==> config.mk <==
export PLATFORM = asap7
export DESIGN_NAME = rom_pixel_fetcher
export DESIGN_NICKNAME = d
export VERILOG_FILES = /design/src/rtl/rom_pixel_fetcher.sv
export SDC_FILE = /design/constraint.sdc
export NUM_CORES = 1
export LEC_CHECK = 0
export ABC_AREA = 1
export BUFFER_PORTS_ARGS = -buffer_cell BUFx2_ASAP7_75t_R
export CORE_ASPECT_RATIO = 2
export CORE_MARGIN = 1.5
export CORE_UTILIZATION = 63
export CORNER = BC
export CTS_BUF_LIST = BUFx4_ASAP7_75t_R BUFx8_ASAP7_75t_R
export DETAILED_ROUTE_END_ITERATION = 10
export GPL_TIMING_DRIVEN = 0
export PLACE_DENSITY = 0.95
export SYNTH_ARGS = -nofsm -noshare
export SYNTH_HDL_FRONTEND = slang
export SYNTH_SLANG_ARGS = --single-unit
==> constraint.sdc <==
# times in ps, capacitances in fF
create_clock -name clk -period 445 [get_ports clk]
set_input_delay 66.75 -clock clk [delete_from_list [all_inputs] [get_ports clk]]
set_output_delay 66.75 -clock clk [all_outputs]
set_load 5 [all_outputs]
==> src/rtl/rom_pixel_fetcher.sv <==
// rom_pixel_fetcher: walks the image ROM word by word and unpacks each 32-bit
// word into four 8-bit grayscale pixels on a valid/ready stream with (x, y).
// ROM read latency is absorbed by a per-word wait in FETCH before capture.
module rom_pixel_fetcher #(
    parameter int unsigned IMG_W    = 160,
    parameter int unsigned IMG_H    = 120,
    parameter int unsigned READ_LAT = 2,
    parameter int unsigned ADDR_W   = 15
) (
    input  logic              clk,
    input  logic              reset,
    input  logic              start,
    input  logic              restart,
    output logic [ADDR_W-1:0] rom_addr,
    input  logic [31:0]       rom_data,
    output logic [7:0]        pix_data,
    output logic [7:0]        pix_x,
    output logic [6:0]        pix_y,
    output logic              pix_last,
    output logic              pix_valid,
    input  logic              pix_ready,
    output logic              busy,
    output logic              done
);

    localparam int unsigned WORDS = IMG_W * IMG_H / 4;
    localparam int unsigned LAT_W = (READ_LAT > 1) ? $clog2(READ_LAT) : 1;

    localparam logic [LAT_W-1:0]  LatLast  = LAT_W'(READ_LAT - 1);
    localparam logic [ADDR_W-1:0] AddrLast = ADDR_W'(WORDS - 1);
    localparam logic [7:0]        XLast    = 8'(IMG_W - 1);
    localparam logic [6:0]        YLast    = 7'(IMG_H - 1);

    typedef enum logic [1:0] {
        StIdle,
        StFetch,
        StUnpack,
        StDone
    } state_e;

    state_e            state_q, state_d;
    logic [ADDR_W-1:0] addr_q, addr_d;
    logic [7:0]        x_q, x_d;
    logic [6:0]        y_q, y_d;
    logic [LAT_W-1:0]  lat_q, lat_d;
    logic [31:0]       word_q, word_d;
    logic [1:0]        idx_q, idx_d;

    // Next-state logic: restart overrides everything, including a pending start.
    always_comb begin
        state_d = state_q;
        addr_d  = addr_q;
        x_d     = x_q;
        y_d     = y_q;
        lat_d   = lat_q;
        word_d  = word_q;
        idx_d   = idx_q;

        if (restart) begin
            state_d = StIdle;
            addr_d  = '0;
            x_d     = '0;
            y_d     = '0;
            lat_d   = '0;
            idx_d   = '0;
        end else begin
            unique case (state_q)
                StIdle: begin
                    if (start) begin
                        state_d = StFetch;
                        addr_d  = '0;
                        x_d     = '0;
                        y_d     = '0;
                        lat_d   = '0;
                    end
                end
                StFetch: begin
                    // rom_addr has been stable READ_LAT cycles at this edge
                    if (lat_q == LatLast) begin
                        word_d  = rom_data;
                        idx_d   = '0;
                        state_d = StUnpack;
                    end else begin
                        lat_d = lat_q + LAT_W'(1);
                    end
                end
                StUnpack: begin
                    if (pix_ready) begin
                        idx_d = idx_q + 2'd1;
                        if (x_q == XLast) begin
                            x_d = '0;
                            y_d = y_q + 7'd1;
                        end else begin
                            x_d = x_q + 8'd1;
                        end
                        if (idx_q == 2'd3) begin
                            if (addr_q == AddrLast) begin
                                state_d = StDone;
                                x_d     = '0;
                                y_d     = '0;
                            end else begin
                                addr_d  = addr_q + ADDR_W'(1);
                                lat_d   = '0;
                                state_d = StFetch;
                            end
                        end
                    end
                end
                StDone: begin
                    state_d = StIdle;
                    x_d     = '0;
                    y_d     = '0;
                end
                default: state_d = StIdle;
            endcase
        end
    end

    // State and datapath registers; reset discards any word in progress.
    always_ff @(posedge clk or negedge reset) begin
        if (!reset) begin
            state_q <= StIdle;
            addr_q  <= '0;
            x_q     <= '0;
            y_q     <= '0;
            lat_q   <= '0;
            word_q  <= '0;
            idx_q   <= '0;
        end else begin
            state_q <= state_d;
            addr_q  <= addr_d;
            x_q     <= x_d;
            y_q     <= y_d;
            lat_q   <= lat_d;
            word_q  <= word_d;
            idx_q   <= idx_d;
        end
    end

    // Outputs decode registered state only, so pix_ready never reaches pix_valid.
    always_comb begin
        pix_valid = (state_q == StUnpack);
        busy      = (state_q != StIdle);
        done      = (state_q == StDone);
        rom_addr  = addr_q;
        pix_x     = x_q;
        pix_y     = y_q;
        pix_last  = pix_valid && (x_q == XLast) && (y_q == YLast);
        pix_data  = pix_valid ? word_q[{idx_q, 3'b000} +: 8] : 8'd0;
    end

endmodule

==> impl_metrics.ini, run 1 <==
[clocking]
postCtsSetupRepairBufs = 0
clock_latency_ps = 47
cts_tree = built
cts_hold_buf = 0
clkTransAtPathRegs_ps = 19
numCtsBuffers = 9
cts-root-buf = BUFx4
cts_sinks = 67
h-tree-depth = 3
clock_path_buffers = 2
cts_resized = 0

[detailed_routing]
antenna_left = 0
first_iter_violations = 58
post_drt_wl_per_cell_um = 1.81
firstDrtPassIters = 4
vias = 4349
drc = 0
viasPerCell = 6.13
wl_um = 1290

[worst_hold_path]
min_path_type = input port to flop
hold_depth = 2

[power_and_ir_drop]
p_per_area_mw_per_mm2 = 13300
finalPower_uw = 991
clkPwrFrac = 0.162
internal-power_uw = 565
power_frac_seq = 0.363
combPwrFrac = 0.475
leakage_nw = 37.1
p_switching_uw = 426
vdd_drop_max_uv = 2730
switching_share = 0.430

[timing]
finalSetupViolCount = 0
rsz0062_at_grt = no
fmax_mhz = 3160
fin_crit_ps = 316
fin_skew_ps = 4.06
hold_violations = 0
holdWs_ps = 31.3
setup_slack_ps = 129
max_slew_margin = 0.279
fin_tns_setup_ps = 0
worst_slew_pin_slew_ps = 231
layout_worst_path_cycle_share = 0.711
report.final.slew_viol_count = 0

[logic_synthesis]
ys_top_cells_by_area = DFFASRHQNx1 41%, NAND2x1 9.4%, NOR2x1 6.7%, AO21x1 6.1%, OA21x2 6.0%
synth_cell_types = 24
synth_area_per_cell_sq_um = 0.137
seq_area_frac_synth = 0.413
ys_ff_latch = 67
synth.largest_area_cell = DFFASRHQNx1
syn_inst = 448
netlist.area_leader.share = 0.413
synth_warnings = 1
synth_area_sq_um = 61.6

[final_layout]
area_growth_pct = 21.5
most-common-layout-cells = 91 x BUFx2, 67 x DFFASRHQNx1, 67 x TIEHIx1
design_area_sq_um = 74.8
layout-drive-gt1-share = 0.304
fillers = 494
fin_nets = 640
final_common_cell = BUFx2
diodes = 0

[grt]
first_global_vias = 4468
grt_max_degree = 68
grt_pass1_wl_um = 2100
grt_usage = 0.0968
overflow = 0

[job]
maxCapViolCount = 0

[outcome]
status = finished clean

[critical_path]
critPathKind = flop to output pin
end_kind = output pin
cp_slowest_cell = DFFASRHQNx1
crit_buf_inv = 1
crit_top_cell = NOR2x1
cp.depth = 6
crit_fanout = 8
rr_worst_depth = 8
arrival_ps = 250
start_kind = flop
critPathRequiredTime_ps = 378
path_cells = NOR2x1, NAND3x1, NOR2x1, AND2x2, AND3x1, BUFx2
critPathTopFamily = simple AND/OR/NAND/NOR gates
slowest_delay_ps = 56

[placement]
dp_hpwl_um = 1050
gp_congestion = 0.568
place_ws_ps = 182
port_buffers = 78
place_area_sq_um = 73.1

[floorplan]
die_area_sq_um = 170
num_io_pins = 79
rows = 51
initial_core_util = 0.642
core_sq_um = 95.9
die-width_um = 9.99
die_h_um = 17.0
synthesized netlist by cell type:
cell type     n
DFFASRHQNx1  67
NAND2x1      66
NOR2x1       47
AO21x1       43
INVx1        43
OA21x2       36
AOI21x1      28
OAI21x1      26
NOR3x1       15
AND2x2       14
BUFx2        13
NAND3x1      10
AND3x1        9
INVx2         8
XOR2x2        7
NAND2x2       5
NOR2x2        3
AOI211x1      2
BUFx3         1
BUFx5         1
BUFx6f        1
INVx3         1
OA211x2       1
TIEHIx1       1
sequential cells by signal (all words and copies together) (netlist names):
| register | count |
|---|---|
| pix_y | 7 |
| word_q | 32 |
| rom_addr | 15 |
| lat_q | 1 |
| state_q | 2 |
| pix_x | 8 |
| idx_q | 2 |
power groups by stage:
stage                     clock (mW)  combinational [mW]  sequential [mW]
after floorplan                    0               0.390            0.355
after global placement             0               0.462            0.364
after detailed placement           0               0.469            0.365
after CTS                      0.161               0.471            0.360
after global routing           0.168               0.490            0.364
final                          0.161               0.470            0.360
through the flow:
step | utilization | instances
final | 0.779 | 710
after global routing | 0.779 | 710
after CTS | 0.779 | 710
after detailed placement | 0.762 | 694
after global placement | 0.762 | 694
after floorplan | - | 514
worst paths after layout:
path	startpoint	slack (ps)	to
max in group asynchronous	reset	337	word_q[27]
min	rom_data[17]	31	word_q[17]
min in group asynchronous	reset	56	rom_addr[9]
min reg2reg	word_q[30]	48	word_q[30]
max reg2reg	rom_addr[0]	204	rom_addr[9]
max	pix_x[0]	129	pix_last
area by class of cell:
cell class | count | area, sq um | share of cell area
sequential | 67 | 25.4 | 0.340
timing repair buffer | 78 | 5.69 | 0.0761
buffer | 16 | 1.30 | 0.0174
multi-input combinational | 312 | 32.4 | 0.433
clock buffer | 12 | 1.37 | 0.0183
tie | 67 | 2.93 | 0.0392
tap | 102 | 2.97 | 0.0398
clock inverter | 4 | 0.292 | 0.00390
inverter | 52 | 2.42 | 0.0324
metal layers:
layer / wire (um) / up-vias / track usage / share of wire
M7: 0 / - / 0 / 0
M6: 0 / 0 / 0 / 0
M5: 57 / 0 / 0.0328 / 0.044
M4: 110 / 53 / 0.0296 / 0.085
M3: 763 / 291 / 0.236 / 0.59
M2: 356 / 2311 / 0.165 / 0.28
M1: - / 1694 / - / -
cells by family (layout without fill, tap and decap cells):
group	Yosys count	count (layout)	synth area share
AND/OR/NAND/NOR	169	169	0.277
AO/OA/AOI/OAI	136	136	0.231
buffers and inverters	68	162	0.0604
flip-flops	67	67	0.413
XOR/XNOR	7	7	0.0182
other	1	67	0.000711
Power figures use the tool's default switching activity.
==> inputs of run 2 (changes only) <==
--- a/config.mk
+++ b/config.mk
@@ -9,12 +9,12 @@
 export BUFFER_PORTS_ARGS = -buffer_cell BUFx2_ASAP7_75t_R
 export CORE_ASPECT_RATIO = 2
 export CORE_MARGIN = 1.5
-export CORE_UTILIZATION = 63
+export CORE_UTILIZATION = 53
 export CORNER = BC
 export CTS_BUF_LIST = BUFx4_ASAP7_75t_R BUFx8_ASAP7_75t_R
 export DETAILED_ROUTE_END_ITERATION = 10
 export GPL_TIMING_DRIVEN = 0
-export PLACE_DENSITY = 0.95
+export PLACE_DENSITY = 0.9
 export SYNTH_ARGS = -nofsm -noshare
 export SYNTH_HDL_FRONTEND = slang
 export SYNTH_SLANG_ARGS = --single-unit
==> constraint.sdc (replaced) <==
# times in ps, capacitances in fF
create_clock -name clk -period 290 [get_ports clk]
set_input_delay 43.5 -clock clk [delete_from_list [all_inputs] [get_ports clk]]
set_output_delay 43.5 -clock clk [all_outputs]
set_load 5 [all_outputs]
==> impl_metrics.ini, run 2 (synthesis results as in run 1) <==
[power_and_ir_drop]
internal-power_uw = 864
switching_share = 0.430
leakage_nw = 37.2
p_switching_uw = 652
vdd_drop_max_uv = 4460
combPwrFrac = 0.472
p_per_area_mw_per_mm2 = 20200
clkPwrFrac = 0.166
power_frac_seq = 0.362

[final_layout]
final_common_cell = BUFx2
largest_reg_flops = 32
diodes = 0
fin_nets = 640
layout-drive-gt1-share = 0.308
most-common-layout-cells = 90 x BUFx2, 67 x DFFASRHQNx1, 67 x TIEHIx1
area_growth_pct = 22.1
largest-register = word_q

[critical_path]
r2r_slack_ps = 51
worstSetupEndpoint = pix_last
end_kind = output pin
rr_worst_depth = 8
cp-startpoint = pix_x[0]
critPathRequiredTime_ps = 247
r2r_start = rom_addr[0]
critPathKind = flop to output pin
crit_fanout = 8
start_kind = flop
arrival_ps = 234
worstReg2RegEnd = rom_addr[13]

[grt]
grt_max_degree = 68
grt_pass1_wl_um = 1950
grt_usage = 0.0769
first_global_vias = 4204
overflow = 0

[placement]
gp_congestion = 0.540
dp_hpwl_um = 932
place_ws_ps = 52.8
port_buffers = 78

[clocking]
clock_path_buffers = 2
h-tree-depth = 3
cts_tree = built
cts_hold_buf = 0
cts-root-buf = BUFx4
clkTransAtPathRegs_ps = 18
cts_sinks = 67
numCtsBuffers = 9
clock_latency_ps = 47

[floorplan]
num_io_pins = 79
core_sq_um = 114
initial_core_util = 0.539
die-width_um = 10.6
die_area_sq_um = 194
rows = 56
die_h_um = 18.2

[detailed_routing]
post_drt_wl_per_cell_um = 1.66
drc = 0
first_iter_violations = 71
wl_um = 1200
vias = 4329
firstDrtPassIters = 4
antenna_left = 0
viasPerCell = 6.01

[outcome]
status = finished clean

[timing]
layout_worst_path_cycle_share = 0.958
setup_slack_ps = 12.3
worst_slew_pin_slew_ps = 224
finalSetupViolCount = 0
hold_violations = 0
fin_crit_ps = 278
fin_skew_ps = 2.44
report.final.slew_viol_count = 0
max_slew_margin = 0.300
fmax_mhz = 3600
rsz0062_at_grt = no
holdWs_ps = 8.14
fin_tns_setup_ps = 0

[worst_hold_path]
min_path_type = input port to flop

[job]
maxCapViolCount = 0
run 2: worst min path at each step:
stage,startpoint,slack (ps),cells after the start,end
after floorplan,reset,27,0,idx_q[0]
after global placement,pix_x[0],47,1,pix_x[0]
after detailed placement,word_q[8],47,2,word_q[8]
final,rom_data[29],8,2,word_q[29]
after CTS,rom_data[21],8,2,word_q[21]
after global routing,rom_data[29],6,2,word_q[29]
run 2: timing repair:
item / in CTS / in global routing
setup buffers: 0 / 0
setup endpoints to repair: 0 / 2
resized for setup: 0 / 3
run 2: routing by layer:
layer  routed length [um]  GRT usage
M6                      0          0
M2                    417      0.164
M4                    115     0.0273
M3                    629      0.161
M5                     34     0.0228
M7                      0          0
run 2: layout make-up:
cell class / instances / area [sq um]
Tap cell: 112 / 3.27
Clock inverter: 5 / 0.437
Inverter: 52 / 2.43
Tie cell: 67 / 2.93
Fill cell: 606 / 39.1
Sequential cell: 67 / 25.4
Clock buffer: 11 / 1.27
Timing Repair Buffer: 78 / 5.69
Buffer: 16 / 1.31
Multi-Input combinational cell: 312 / 32.5
run 2: through the flow:
stage | utilization | std cells | area, sq um | total power [mW]
6_report | 0.658 | 720 | 75.2 | 1.52
5_1_grt | 0.658 | 720 | 75.2 | 1.56
4_1_cts | 0.657 | 720 | 75.1 | 1.52
3_5_place_dp | 0.642 | 704 | 73.4 | 1.27
3_3_place_gp | 0.642 | 704 | 73.4 | 1.26
2_1_floorplan | - | 514 | 64.4 | 1.14
run 2: power groups by stage:
stage                     clock network [mW]  registers, mW  logic (mW)
after global placement                     0          0.554       0.708
after CTS                              0.253          0.548       0.717
final                                  0.252          0.548       0.716
after detailed placement                   0          0.555       0.717
after global routing                   0.263          0.554       0.746
after floorplan                            0          0.544       0.599
run 2: worst max-delay path, stage by stage (launching register included):
cell         delay [ps]
DFFASRHQNx1          56
NOR2x1               21
NAND3x1              27
NOR2x2               26
AND2x2               25
AND3x1               11
BUFx2                19
==> inputs of run 3 (changes only) <==
--- a/config.mk
+++ b/config.mk
@@ -13,8 +13,8 @@
 export CORNER = BC
 export CTS_BUF_LIST = BUFx4_ASAP7_75t_R BUFx8_ASAP7_75t_R
 export DETAILED_ROUTE_END_ITERATION = 10
-export GPL_TIMING_DRIVEN = 0
 export PLACE_DENSITY = 0.9
+export REMOVE_ABC_BUFFERS = 1
 export SYNTH_ARGS = -nofsm -noshare
 export SYNTH_HDL_FRONTEND = slang
 export SYNTH_SLANG_ARGS = --single-unit
==> impl_metrics.ini, run 3 (synthesis results as in run 1) <==
[final_layout]
final_common_cell = BUFx2
largest-register = word_q
most-common-layout-cells = 78 x BUFx2, 67 x DFFASRHQNx1, 67 x TIEHIx1
area_growth_pct = 21.6
largest_reg_flops = 32
design_area_sq_um = 74.8
layout-drive-gt1-share = 0.302
diodes = 0
post-route-util = 0.655
fin_nets = 635

[grt]
grt_max_degree = 37
grt_pass1_wl_um = 2020
grt_usage = 0.0795
overflow = 0
first_global_vias = 4158

[clocking]
cts-root-buf = BUFx4
clkTransAtPathRegs_ps = 19
cts_hold_buf = 0
clock_latency_ps = 47
clock_path_buffers = 2
cts_sinks = 67
numCtsBuffers = 9
h-tree-depth = 3
cts_tree = built

[detailed_routing]
antenna_left = 0
wl_um = 1220
viasPerCell = 6.18
firstDrtPassIters = 4
vias = 4416
drc = 0
post_drt_wl_per_cell_um = 1.71
first_iter_violations = 79

[floorplan]
die_area_sq_um = 194
die-width_um = 10.6
num_io_pins = 79
rows = 56
core_sq_um = 114
die_h_um = 18.2
initial_core_util = 0.539

[timing]
finalSetupViolCount = 0
worst_slew_pin_slew_ps = 122
max_slew_margin = 0.618
report.final.slew_viol_count = 0
hold_violations = 0
holdWs_ps = 7.98
layout_worst_path_cycle_share = 0.952
fin_crit_ps = 276
fin_skew_ps = 3.58
fmax_mhz = 3620
rsz0062_at_grt = no

[critical_path]
cp.depth = 7
slowest_delay_ps = 58
crit_top_cell = AND3x1
start_kind = flop
crit_fanout = 10
arrival_ps = 233
r2r_slack_ps = 42
critPathTopFamily = buffers and inverters
path_cells = INVx2, NAND2x2, BUFx3, INVx1, AND3x1, AND3x1, BUFx2
r2r_start = state_q[1]
crit_buf_inv = 4
critPathRequiredTime_ps = 247
end_kind = output pin
worstReg2RegEnd = rom_addr[1]
cp_slowest_cell = DFFASRHQNx1
rr_worst_depth = 9
critPathKind = flop to output pin

[worst_hold_path]
hold_depth = 2
min_path_type = input port to flop
holdPathEnd = word_q[27]
worst_hold_startpoint = rom_data[27]

[power_and_ir_drop]
p_per_area_mw_per_mm2 = 20000
combPwrFrac = 0.469
leakage_nw = 37.0
internal-power_uw = 844
switching_share = 0.436
vdd_drop_max_uv = 6120
clkPwrFrac = 0.158
p_switching_uw = 652
power_frac_seq = 0.373

[placement]
port_buffers = 78
place_area_sq_um = 73.2
gp_congestion = 0.533
dp_hpwl_um = 945

[job]
maxCapViolCount = 0

[outcome]
status = finished clean
-- run 3: cell count changes in the layout (fill, tap and decap cells not counted), sizes merged --
cell | before | now
BUF | 105 | 99
INV | 57 | 58
-- run 3: cell type report --
class | count | area [sq um]
Clock inverter | 6 | 0.481
Fill cell | 598 | 39.5
Timing Repair Buffer | 89 | 6.77
Clock buffer | 10 | 1.09
Tap cell | 112 | 3.27
Tie cell | 67 | 2.93
Inverter | 52 | 2.43
Multi-Input combinational cell | 312 | 32.5
Sequential cell | 67 | 25.4
-- run 3: worst register-to-register path: stages, from the launching register on --
cell and delay, ps:
DFFASRHQNx1 58, INVx2 21, NAND2x2 12, NOR2x2 19, BUFx3 29, INVx3 21
OAI21x1 13, BUFx3 32, NOR3x1 22, NOR2x1 9
-- run 3: power groups by stage --
stage / registers, mW / logic (mW) / clock network (mW)
6_report: 0.558 / 0.702 / 0.237
5_1_grt: 0.564 / 0.735 / 0.249
4_1_cts: 0.557 / 0.704 / 0.240
3_5_place_dp: 0.565 / 0.701 / 0
3_3_place_gp: 0.562 / 0.694 / 0
2_1_floorplan: 0.555 / 0.570 / 0
-- run 3: per-stage QoR --
stage | total power, mW | worst slack [ps] | setup TNS (ps) | std cells
floorplan | 1.13 | -24.7 | -790 | 498
finish | 1.50 | 13.9 | 0 | 715
global placement | 1.26 | 49.7 | 0 | 699
global route | 1.55 | 3.37 | 0 | 715
CTS | 1.50 | 13.6 | 0 | 715
detailed placement | 1.27 | 48.0 | 0 | 699
-- run 3: worst max-delay path by stage --
| stage | startpoint | to | slack, ps |
|---|---|---|---|
| floorplan | state_q[0] | word_q[0] | -25 |
| global placement | idx_q[0] | pix_data[5] | 50 |
| detailed placement | idx_q[0] | pix_data[2] | 48 |
| CTS | state_q[1] | pix_last | 14 |
| global route | state_q[1] | pix_last | 3 |
| finish | state_q[1] | pix_last | 14 |
-- run 3: metal layers --
| metal | routed length (um) | GRT usage | part of all wire | vias to the layer above |
|---|---|---|---|---|
| M7 | 0 | 0 | 0 | - |
| M6 | 0 | 0 | 0 | 0 |
| M5 | 50 | 0.0292 | 0.041 | 0 |
| M4 | 129 | 0.0248 | 0.11 | 50 |
| M3 | 630 | 0.161 | 0.51 | 278 |
| M2 | 413 | 0.174 | 0.34 | 2404 |
| M1 | - | - | - | 1684 |
-- run 3: repair_timing --
item / in CTS / in global routing
gates resized for setup: 1 / 0
setup buffers: 0 / 0
setup endpoints to repair: 8 / 0
